===== src/rtl/frame_ram_arbiter.sv =====
// Arbitrates the single-port 24-bit frame RAM between display reads and loader writes.
// Reads win contention, but a write waiting behind MAX_RD_BURST read grants is forced through.
module frame_ram_arbiter #(
   parameter int ADDR_W       = 16,
   parameter int DATA_W       = 24,
   parameter int READ_LATENCY = 1,
   parameter int MAX_RD_BURST = 8
) (
   input  logic              clk_in,
   input  logic              reset_in,
   input  logic              rd_req_in,
   input  logic [ADDR_W-1:0] rd_addr_in,
   output logic              rd_gnt_out,
   output logic [DATA_W-1:0] rd_data_out,
   output logic              rd_valid_out,
   input  logic              wr_req_in,
   input  logic [ADDR_W-1:0] wr_addr_in,
   input  logic [DATA_W-1:0] wr_data_in,
   output logic              wr_gnt_out,
   output logic              ram_enable_out,
   output logic              ram_write_enable_out,
   output logic [ADDR_W-1:0] ram_addr_out,
   output logic [DATA_W-1:0] ram_wdata_out,
   input  logic [DATA_W-1:0] ram_rdata_in,
   output logic [15:0]       wr_stall_count_out
);

   localparam int         VLD_LEN     = 1 + READ_LATENCY;
   localparam logic [7:0] BURST_LIMIT = 8'(MAX_RD_BURST);

   logic [7:0]         streak;
   logic               wr_force;
   logic               rd_issue_p0;
   logic [VLD_LEN-1:0] vld_p1;

   always_comb begin
      wr_force   = (streak == BURST_LIMIT);
      wr_gnt_out = 1'b0;
      rd_gnt_out = 1'b0;
      if (!reset_in) begin
         wr_gnt_out = wr_req_in && (!rd_req_in || wr_force);
         rd_gnt_out = rd_req_in && !wr_gnt_out;
      end
   end

   // Read grants accumulated while a write is waiting; any write grant or idle writer clears it.
   always_ff @(posedge clk_in or posedge reset_in) begin
      if (reset_in) begin
         streak <= '0;
      end else if (!wr_req_in || wr_gnt_out) begin
         streak <= '0;
      end else if (rd_gnt_out) begin
         streak <= streak + 8'd1;
      end
   end

   always_ff @(posedge clk_in or posedge reset_in) begin
      if (reset_in) begin
         wr_stall_count_out <= '0;
      end else if (wr_req_in && !wr_gnt_out && (wr_stall_count_out != 16'hFFFF)) begin
         wr_stall_count_out <= wr_stall_count_out + 16'd1;
      end
   end

   // p0: registered RAM port, one access per cycle
   always_ff @(posedge clk_in or posedge reset_in) begin
      if (reset_in) begin
         ram_enable_out       <= 1'b0;
         ram_write_enable_out <= 1'b0;
         ram_addr_out         <= '0;
         ram_wdata_out        <= '0;
      end else begin
         ram_enable_out       <= rd_gnt_out | wr_gnt_out;
         ram_write_enable_out <= wr_gnt_out;
         if (wr_gnt_out) begin
            ram_addr_out  <= wr_addr_in;
            ram_wdata_out <= wr_data_in;
         end else if (rd_gnt_out) begin
            ram_addr_out <= rd_addr_in;
         end
      end
   end

   // p1: read marker follows the RAM sampling edge through READ_LATENCY more clocks
   always_ff @(posedge clk_in or posedge reset_in) begin
      if (reset_in) begin
         rd_issue_p0 <= 1'b0;
         vld_p1      <= '0;
      end else begin
         rd_issue_p0 <= rd_gnt_out;
         vld_p1      <= {vld_p1[VLD_LEN-2:0], rd_issue_p0};
      end
   end

   assign rd_valid_out = vld_p1[VLD_LEN-1];
   assign rd_data_out  = ram_rdata_in;

endmodule


===== config.mk =====
export PLATFORM = ihp-sg13g2
export DESIGN_NAME = frame_ram_arbiter
export DESIGN_NICKNAME = d
export VERILOG_FILES = /design/src/rtl/frame_ram_arbiter.sv
export SDC_FILE = /design/constraint.sdc
export NUM_CORES = 1
export LEC_CHECK = 0
export ABC_AREA = 1
export BUFFER_PORTS_ARGS = -buffer_cell sg13g2_buf_2
export CORE_ASPECT_RATIO = 0.9
export CORE_UTILIZATION = 40
export CTS_BUF_LIST = sg13g2_buf_16
export DETAILED_ROUTE_END_ITERATION = 12
export PLACE_DENSITY = 0.67
export SLEW_MARGIN = 10
export SYNTH_ARGS = -nofsm -noshare
export SYNTH_HDL_FRONTEND = slang
export SYNTH_SLANG_ARGS = --single-unit
export TNS_END_PERCENT = 1

===== constraint.sdc =====
create_clock -name clk_in -period 5.1 [get_ports clk_in]
set_input_delay 0.51 -clock clk_in [delete_from_list [all_inputs] [get_ports clk_in]]
set_output_delay 0.51 -clock clk_in [all_outputs]
set_load 0.005 [all_outputs]

**Word-level counts from Yosys, hierarchy flattened**

Index checks and enable logic that the tools add are counted.

- Register bits: 69
- Bits of input ports: 84
- Word-level logic and storage cells: 31

- Add/subtract/negate cells: 2
- Eq/ne operators: 2
- Multiplexer cells: 6
- Bitwise gates (word level): 1
- Reduce and logical (&&, ||, !) cells: 12

Operators by type and width:

| kind | number |
|---|---|
| 2-to-1 mux 16 bit | 2 |
| adder 16 x 1 -> 16 bit, second input constant | 1 |
| 2-to-1 mux 8 bit | 2 |
| inequality test 16 bit, second input constant | 1 |
| adder 8 x 1 -> 8 bit, second input constant | 1 |
| equality test 8 x 4 -> 1 bit, second input constant | 1 |
| logical AND 1 bit | 4 |
| logical NOT 1 bit | 4 |
| nonzero test 2 bit | 2 |
| logical OR 1 bit | 2 |
| 2-to-1 mux 1 bit | 2 |
| OR 1 bit | 1 |

**Depth between registers and ports, before layout**

Gate-level depths: netlist (run 1).

- Depth after elaboration: 8
- Gate-level depth with buffers: 11

**Least setup slack after synthesis (run 1)**

Ideal clock, no wire load.

- Path kind: input to output
- Start point: input port reset_in
- End point: output port rd_gnt_out
- Data arrival time: 2,097 ps
- Setup slack: 2,493 ps
- Stages: 3
- Path buffers: 0
- Path through: inv_1 nand2_1 inv_1

- Cells in the longest elaborated chain, start to end: 1

RTL lines:

| what | line | text |
|---|---|---|
| start, declared | 10 | `input logic reset_in,` |
| 2-to-1 mux 1 bit | 40 | `if (!reset_in) begin` |
| end, declared | 13 | `output logic rd_gnt_out,` |

Every way passes these cells.

**Worst setup path after layout (run 1)**

- Start point: register streak[0]
- End point: output port wr_gnt_out

- Cells in the longest elaborated chain, start to end: 4

RTL lines:

| what | line | text |
|---|---|---|
| start, declared | 31 | `logic [7:0] streak;` |
| start signal, assigned | 53 | `streak <= streak + 8'd1;` |
| equality test 8 x 4 -> 1 bit | 37 | `wr_force = (streak == BURST_LIMIT);` |
| logical OR 1 bit | 41 | `wr_gnt_out = wr_req_in && (!rd_req_in \|\| wr_force);` |
| logical AND 1 bit | 41 |  |
| 2-to-1 mux 1 bit | 40 |  |
| end, declared | 19 | `output logic wr_gnt_out,` |

Every way passes these cells.

==> flow_summary_export.csv, run 1 <==
group,metric,value,unit
run_status,status,"finished with violations",
die,nWellTaps,0,
clock_network,clk_path_buf_depth,2,
die,die_w,161,um
sta,max_freq,471,MHz
worst_hold_path,holdCritPathClass,"flip-flop to flip-flop",
drt,ant_nets,0,
yosys,synth_top_area_frac,0.589,
clock_network,hold_buffers,0,
drt,wirelength,11900,um
cells_and_area,area_delta_synth_final,31.6,%
yosys,synth-seq-cells,69,
power,power.density,224,nW/um^2
yosys,synth_top_cell_by_area,"dfrbpq_1",
sta,setup_viol,0,
sta,fin_ws,2980,ps
power,power.leakage,445,nW
run,cap_violations,0,
die,initial_core_util,0.417,
global_route,track_usage,0.0678,
worst_setup_path,reg2reg_setup_slack,3010,ps
sta,hold_violations,0,
drt,drt-initial-drc-count,162,
worst_setup_path,worstPathRequired,4590,ps
sta,fin_skew,11.9,ps
drt,avgViaCountPerCell,5.50,
placement,placed_area,6730,sq um
clock_network,cts_buffers,17,
power,power_frac_clock,0.401,
clock_network,post-cts-setup-buffer-count,0,
run_status,violations,"fanout limit",
sta,maxSlewHeadroom,0.892,
sta,drv_slew,0,
placement,place_hpwl,9540,um
sta,rsz0062_at_grt,"false",
clock_network,ctsResizeCount,0,
sta,drv_fanout,1,
power,p_comb_frac,0.095,
cells_and_area,n_antenna_cell,0,
clock_network,clk_latency,210,ps
worst_setup_path,max_stage_delay,230,ps
worst_setup_path,critPathBufInv,5,
die,die_h,149,um
drt,drc,0,
global_route,grt_pass1_vias,2735,
yosys,yosys_warnings,1,
worst_setup_path,crit_path_start_kind,"flip-flop",
yosys,ys_seq_area_frac,0.589,
global_route,grt_pass1_wl,18300,um
global_route,grt_max_degree,17,
die,io-pin-count,169,
yosys,syn_area,5740,sq um
clock_network,clk_pin_slew,20,ps
drt,drtPass1Iterations,5,
clock_network,h-tree-depth,4,
yosys,post-synth-top-count-cell,"dfrbpq_1",
power,cell_internal_pwr,1.40,mW
clock_network,cts_root_buf,"buf_16",
worst_setup_path,crit_type,"flip-flop to output port",
power,netSwitchingFraction,0.174,
global_route,antenna_found_initial,0,
die,core-area,13800,sq um
placement,place_congestion,0.536,
cells_and_area,finalNonFillerCells,460,
cells_and_area,drive_gt1_frac,0.311,
yosys,synth_cells,321,
die,die_area,24000,sq um
clock_network,clock-sinks,69,
yosys,avgSynthCellArea,17.9,sq um
clock_network,cts_tree,"done",
yosys,synth_area_leaders,"dfrbpq_1 59%, mux2_1 7.6%, nand3_1 5.4%",
worst_setup_path,end_kind,"output port",
cells_and_area,nets,535,
placement,pre_cts_slack,3050,ps
sta,period_share,0.416,
die,rows,29,
worst_setup_path,worstPathArrival,1610,ps
sta,fin_crit,2120,ps
yosys,synth_cell_type_count,21,
power,vdd_drop_max,0.00556,V
placement,numPortBuffers,120,
cells_and_area,design_area,7560,sq um
power,p_seq_frac,0.503,
worst_setup_path,cp_slowest_cell,"nand3_1",
sta,worst_pin_slew,270,ps
yosys,synth_fp_nets,405,
power,p_sw,0.293,mW
drt,wl_per_cell,26.0,um
sta,setup_tns,0,ps
yosys,synth_commonest_cells,"69 x dfrbpq_1, 34 x nand3_1, 33 x nor2_1",
drt,vias,2532,
worst_setup_path,crit_path_cell_trace,"inv_1, nand4_1, o21ai_1, nand3_1, buf_1, inv_1, buf_1, buf_2",
yosys,synthFlopType,"dfrbpq_1",
worst_setup_path,cp_top_family,"buffers and inverters",
global_route,grt_overflow,0,
worst_setup_path,path_max_fanout,8,
placement,dpl.cell_count,432,
## final cells by class
type / count / area [sq um]
fillers: 754 / 6230
flip-flops and latches: 69 / 3380
multi-input cells: 188 / 1910
repair buffers: 145 / 1270
clock buffers: 17 / 771
inverters: 30 / 169
clock inverters: 11 / 59.9
## per-layer routing
metal / GRT usage / vias to the layer above / routed length [um]
Metal1: - / 1371 / -
Metal2: 0.172 / 1129 / 6650
Metal3: 0.107 / 32 / 5210
Metal4: 0.000963 / 0 / 94
Metal5: 0 / - / 0
## power groups by stage
stage               clock, mW  sequential [mW]  combinational [mW]
global route            0.711            0.856               0.180
detailed placement          0            0.856               0.164
floorplan                   0            0.854              0.0750
CTS                     0.686            0.851               0.165
global placement            0            0.853               0.163
finish                  0.678            0.850               0.161
## path summary, 6_finish.rpt
kind,startpoint,to,cells after the start
min,vld_p1[0],vld_p1[1],0
max reg2reg,wr_stall_count_out[0],wr_stall_count_out[4],10
min in group asynchronous,reset_in,ram_addr_out[15],3
max in group asynchronous,reset_in,ram_wdata_out[17],6
max,streak[0],wr_gnt_out,8
min reg2reg,vld_p1[0],vld_p1[1],0
## metrics by stage
stage	util	hold slack [ps]	power [mW]
global placement	0.488	184	1.02
floorplan	-	184	0.929
finish	0.548	187	1.69
detailed placement	0.488	187	1.02
CTS	0.548	191	1.70
global route	0.548	187	1.75
## registers in the layout, summed over array words and instances, names as in the netlist
register and count:
wr_stall_count_out 16, ram_write_enable_out 1, ram_enable_out 1, vld_p1 2, ram_wdata_out 24, rd_issue_p0 1
streak 8, ram_addr_out 16
## cells in the final DEF, fill, tap and decap left out
cell	instances
a21oi_1	5
a22oi_1	9
buf_1	25
buf_16	17
buf_2	120
dfrbpq_1	69
inv_1	40
inv_4	1
mux2_1	24
nand2_1	32
nand2_2	2
nand3_1	34
nand4_1	4
nor2_1	33
nor2b_1	4
nor3_1	12
nor3_2	3
o21ai_1	16
or4_1	1
xnor2_1	5
xor2_1	4
## kinds of logic after synthesis
logic type	count (synthesis)	synth area share
flops	69	0.589
buf+inv	64	0.0790
simple gates	125	0.184
mux	24	0.0758
xor+xnor	9	0.0228
compound gates	30	0.0502
Power figures use the tool's default switching activity.
==> run 2, diff against run 1 <==
- clock period: 5.1 -> 2.1 ns (I/O delays scaled with it)
==> flow_summary_export.csv, run 2 (synthesis gave the netlist of run 1 again) <==
group,metric,value,unit
run_status,status,"finished with violations",
run_status,violations,"fanout limit",
die,rows,29,
cells_and_area,fillers,760,
global_route,antenna_found_initial,0,
cells_and_area,seq_area,3380,sq um
sta,fin_skew,4.92,ps
placement,place_congestion,0.520,
clock_network,clk_latency,210,ps
worst_setup_path,r2r_end,"wr_stall_count_out[3]",
die,initial_core_util,0.417,
global_route,grt_pass1_vias,2807,
drt,drtPass1Iterations,4,
global_route,track_usage,0.0678,
cells_and_area,max_flop_register,"ram_wdata_out",
power,power.leakage,441,nW
drt,vias,2607,
worst_setup_path,r2r_cells,12,
power,finalPower,4.10,mW
cells_and_area,utilization,0.551,
cells_and_area,area_delta_synth_final,32.3,%
placement,pre_cts_slack,198,ps
drt,wl_per_cell,25.7,um
worst_setup_path,reg2reg_setup_slack,170,ps
cells_and_area,n_antenna_cell,0,
sta,drv_slew,0,
clock_network,hold_buffers,0,
sta,period_share,0.917,
cells_and_area,multiInputGateArea,1910,sq um
worst_hold_path,hp-start,"reset_in",
cells_and_area,final_cell_mix,"121 x buf_2, 69 x dfrbpq_1, 39 x inv_1",
worst_setup_path,crit_type,"flip-flop to flip-flop",
cells_and_area,nets,540,
sta,hold_slack,167,ps
cells_and_area,design_area,7600,sq um
drt,ant_nets,0,
global_route,grt_overflow,0,
power,vdd_drop_max,0.00773,V
worst_setup_path,timing.rr.start,"wr_stall_count_out[0]",
worst_hold_path,holdCritPathClass,"input pin to flip-flop",
sta,rsz0062_at_grt,"false",
clock_network,cts_buffers,17,
sta,maxSlewHeadroom,0.897,
drt,wirelength,11900,um
clock_network,clk_path_buf_depth,2,
cells_and_area,drive_gt1_frac,0.312,
worst_setup_path,end_kind,"flip-flop",
placement,numPortBuffers,120,
placement,dpl.cell_count,435,
worst_setup_path,max_stage_delay,250,ps
worst_setup_path,cp_top_family,"simple AND/OR/NAND/NOR gates",
sta,fin_ws,175,ps
worst_hold_path,hold-path-cell-count,2,
sta,max_freq,519,MHz
drt,drt-initial-drc-count,150,
drt,avgViaCountPerCell,5.61,
worst_hold_path,hold_path_end,"streak[0]",
die,die_h,149,um
global_route,grt_pass1_wl,18300,um
run,cap_violations,0,
clock_network,clock-sinks,69,
worst_setup_path,cp_slowest_cell,"nand4_1",
sta,fin_crit,1930,ps
cells_and_area,finalNonFillerCells,465,
die,io-pin-count,169,
sta,setup_tns,0,ps
cells_and_area,top_regs,"ram_wdata_out x24, ram_addr_out x16, wr_stall_count_out x16",
sta,worst_pin_slew,259,ps
die,die_area,24000,sq um
die,nWellTaps,0,
placement,placed_area,6750,sq um
clock_network,h-tree-depth,4,
worst_setup_path,crit_path_cell_trace,"nand2_2, nor3_2, nand4_1, nor3_2, nand4_1, buf_2, nor2_1, nand3_1, nand2_2, buf_1, nand3_1, nand2_1",
die,core-area,13800,sq um
sta,setup_viol,0,
worst_setup_path,crit_path_start_kind,"flip-flop",
clock_network,clk_pin_slew,20,ps
placement,place_hpwl,9420,um
sta,drv_fanout,1,
cells_and_area,largest_reg_flops,24,
clock_network,cts_root_buf,"buf_16",
die,die_w,161,um
global_route,grt_max_degree,17,
drt,drc,0,
sta,hold_violations,0,
clock_network,cts_tree,"done",
cells_and_area,final_common_cell,"buf_2",
worst_setup_path,critPathBufInv,2,
worst_setup_path,worstPathRequired,2180,ps
worst_setup_path,worstPathArrival,2010,ps
power,power.density,539,nW/um^2
worst_setup_path,path_max_fanout,6,
-- run 2: cell count changes in the layout (fill, tap and decap cells not counted), sizes merged --
cell / delta
buf: +5
-- run 2: routing by layer --
layer   global-route usage  wire length, um  vias to the layer above  share of wire
Metal2               0.175             6730                     1192           0.56
Metal1                   -                -                     1383              -
Metal4             0.00250              131                        0          0.011
Metal3               0.103             5090                       32           0.43
Metal5                   0                0                        -              0
-- run 2: worst max path at each step --
| stage | from | endpoint | slack [ps] | cells past startpoint |
|---|---|---|---|---|
| 3_5_place_dp | wr_stall_count_out[0] | wr_stall_count_out[3] | 200 | 11 |
| 6_report | wr_stall_count_out[0] | wr_stall_count_out[3] | 170 | 12 |
| 5_1_grt | wr_stall_count_out[0] | wr_stall_count_out[6] | 9 | 12 |
| 3_3_place_gp | wr_stall_count_out[0] | wr_stall_count_out[0] | 280 | 11 |
| 2_1_floorplan | reset_in | wr_stall_count_out[4] | 430 | 9 |
| 4_1_cts | wr_stall_count_out[0] | wr_stall_count_out[3] | 170 | 11 |
-- run 2: what timing repair did --
| action | 4_1_cts | 5_1_grt |
|---|---|---|
| gates resized for setup | 0 | 0 |
| endpoints found under the setup margin | 0 | 12 |
| setup buffers | 0 | 2 |
-- run 2: power breakdown --
| part | total, mW | internal (mW) | switching, mW |
|---|---|---|---|
| Sequential | 2.07 | 1.99 | 0.0731 |
| Combinational | 0.393 | 0.217 | 0.177 |
| Clock | 1.64 | 1.18 | 0.457 |
-- run 2: layout make-up --
type,count,share of cell area
clock inverters,11,0.00788
multi-input cells,188,0.251
inverters,30,0.0224
repair buffers,150,0.172
clock buffers,17,0.101
flip-flops and latches,69,0.445
==> run 3, diff against run 2 <==
- CTS_BUF_LIST: sg13g2_buf_16 -> not set
==> flow_summary_export.csv, run 3 (synthesis gave the netlist of run 1 again) <==
group,metric,value,unit
run_status,status,"finished with violations",
run_status,violations,"fanout limit",
cells_and_area,final_common_cell,"buf_2",
power,netSwitchingFraction,0.180,
worst_setup_path,path_max_fanout,6,
run,cap_violations,0,
global_route,track_usage,0.0679,
die,nWellTaps,0,
cells_and_area,drive_gt1_frac,0.312,
die,rows,29,
drt,drtPass1Iterations,4,
die,die_area,24000,sq um
cells_and_area,max_flop_register,"ram_wdata_out",
drt,wirelength,11900,um
worst_setup_path,worstPathRequired,2310,ps
cells_and_area,area_delta_synth_final,25.7,%
worst_setup_path,crit_path_start_kind,"flip-flop",
die,core-area,13800,sq um
sta,maxSlewHeadroom,0.898,
cells_and_area,largest_reg_flops,24,
drt,drc,0,
die,initial_core_util,0.417,
drt,wl_per_cell,25.6,um
power,power.leakage,450,nW
drt,vias,2616,
global_route,grt-busiest-layer,"Metal2",
global_route,use_metal4,0.00250,
clock_network,clk_latency,330,ps
sta,max_freq,519,MHz
die,die_h,149,um
power,p_comb_frac,0.115,
power,power_frac_clock,0.280,
sta,worst_pin_slew,256,ps
cells_and_area,utilization,0.524,
power,p_sw,0.615,mW
global_route,grt_pass1_wl,18200,um
power,finalPower,3.41,mW
power,cell_internal_pwr,2.79,mW
global_route,grt_overflow,0,
cells_and_area,n_antenna_cell,0,
clock_network,clock-sinks,69,
power,p_seq_frac,0.605,
global_route,metal3_usage,0.101,
worst_setup_path,end_kind,"flip-flop",
placement,numPortBuffers,120,
sta,drv_slew,0,
cells_and_area,nets,540,
drt,metal3_length,5030,um
clock_network,h-tree-depth,4,
drt,avgViaCountPerCell,5.63,
placement,place_congestion,0.520,
sta,rsz0062_at_grt,"false",
sta,setup_viol,0,
worst_setup_path,worstPathArrival,2130,ps
global_route,gr-usage-metal2,0.178,
worst_hold_path,holdCritPathClass,"input pin to flip-flop",
power,vdd_drop_max,0.00536,V
global_route,antenna_found_initial,0,
sta,setup_tns,0,ps
clock_network,clk_path_buf_depth,2,
drt,drt-initial-drc-count,161,
clock_network,cts_buffers,17,
sta,fin_crit,1930,ps
clock_network,cts_tree,"done",
global_route,grt_max_degree,17,
clock_network,clk_pin_slew,30,ps
sta,fin_skew,4.96,ps
power,power.density,472,nW/um^2
global_route,grt_pass1_vias,2812,
sta,hold_violations,0,
cells_and_area,top_regs,"ram_wdata_out x24, ram_addr_out x16, wr_stall_count_out x16",
sta,drv_fanout,1,
drt,dr_wl_metal4,156,um
drt,wl_metal2,6710,um
drt,ant_nets,0,
die,die_w,161,um
worst_setup_path,crit_type,"flip-flop to flip-flop",
cells_and_area,final_cell_mix,"121 x buf_2, 69 x dfrbpq_1, 39 x inv_1",
clock_network,cts_root_buf,"buf_4",
sta,period_share,0.917,
placement,place_hpwl,9420,um
die,io-pin-count,169,
-- run 3: cell types whose count changed in the layout (fill, tap and decap cells not counted) --
cell    delta
buf_4      +1
buf_8     +16
buf_16    -17
-- run 3: timing repair --
item / in CTS / in global routing
hold buffers: 0 / 0
endpoints found under the setup margin: 0 / 12
setup buffers: 0 / 2
resized for setup: 0 / 0
-- run 3: final timing paths --
check,from,endpoint,slack (ps),cells after the start
worst min register to register,vld_p1[0],vld_p1[1],190,0
min in group asynchronous,reset_in,streak[0],120,2
worst max-delay path,wr_stall_count_out[0],wr_stall_count_out[3],170,12
worst min-delay path,reset_in,streak[0],40,2
max in group asynchronous,reset_in,ram_wdata_out[11],1290,5
worst max register to register,wr_stall_count_out[0],wr_stall_count_out[3],170,12
-- run 3: routing by layer --
layer,part of all wire,vias to the layer above
Metal1,-,1383
Metal2,0.56,1183
Metal3,0.42,48
Metal4,0.013,2
Metal5,0.0016,-
-- run 3: power groups by stage --
stage          sequential (mW)  combinational (mW)  clock [mW]
6_report                  2.06               0.392       0.955
4_1_cts                   2.06               0.402       0.971
3_3_place_gp              2.07               0.394           0
2_1_floorplan             2.07               0.182           0
3_5_place_dp              2.08               0.398           0
5_1_grt                   2.08               0.439        1.03
-- run 3: worst max-delay path, stage by stage (launching register included) --
cell	delay, ps
dfrbpq_1	230
nand2_2	100
nor3_2	170
nand4_1	250
nor3_2	200
nand4_1	160
buf_2	120
nor2_1	90
nand3_1	130
nand2_2	80
buf_1	140
nand3_1	90
nand2_1	50
-- run 3: per-stage QoR --
stage	hold slack, ps	cell area [sq um]	setup WS [ps]	std cells
finish	44.5	7220	174	465
global route	35.9	7220	14.9	465
CTS	39.1	7200	173	463
detailed placement	184	6750	198	435
global placement	185	6750	277	435
floorplan	184	5740	428	321
-- run 3: layout make-up --
cell class,count,area (sq um)
clock buffer,17,392
clock inverter,11,59.9
fill,800,6570
inverter,30,171
multi-input combinational,188,1910
sequential,69,3380
timing repair buffer,150,1310
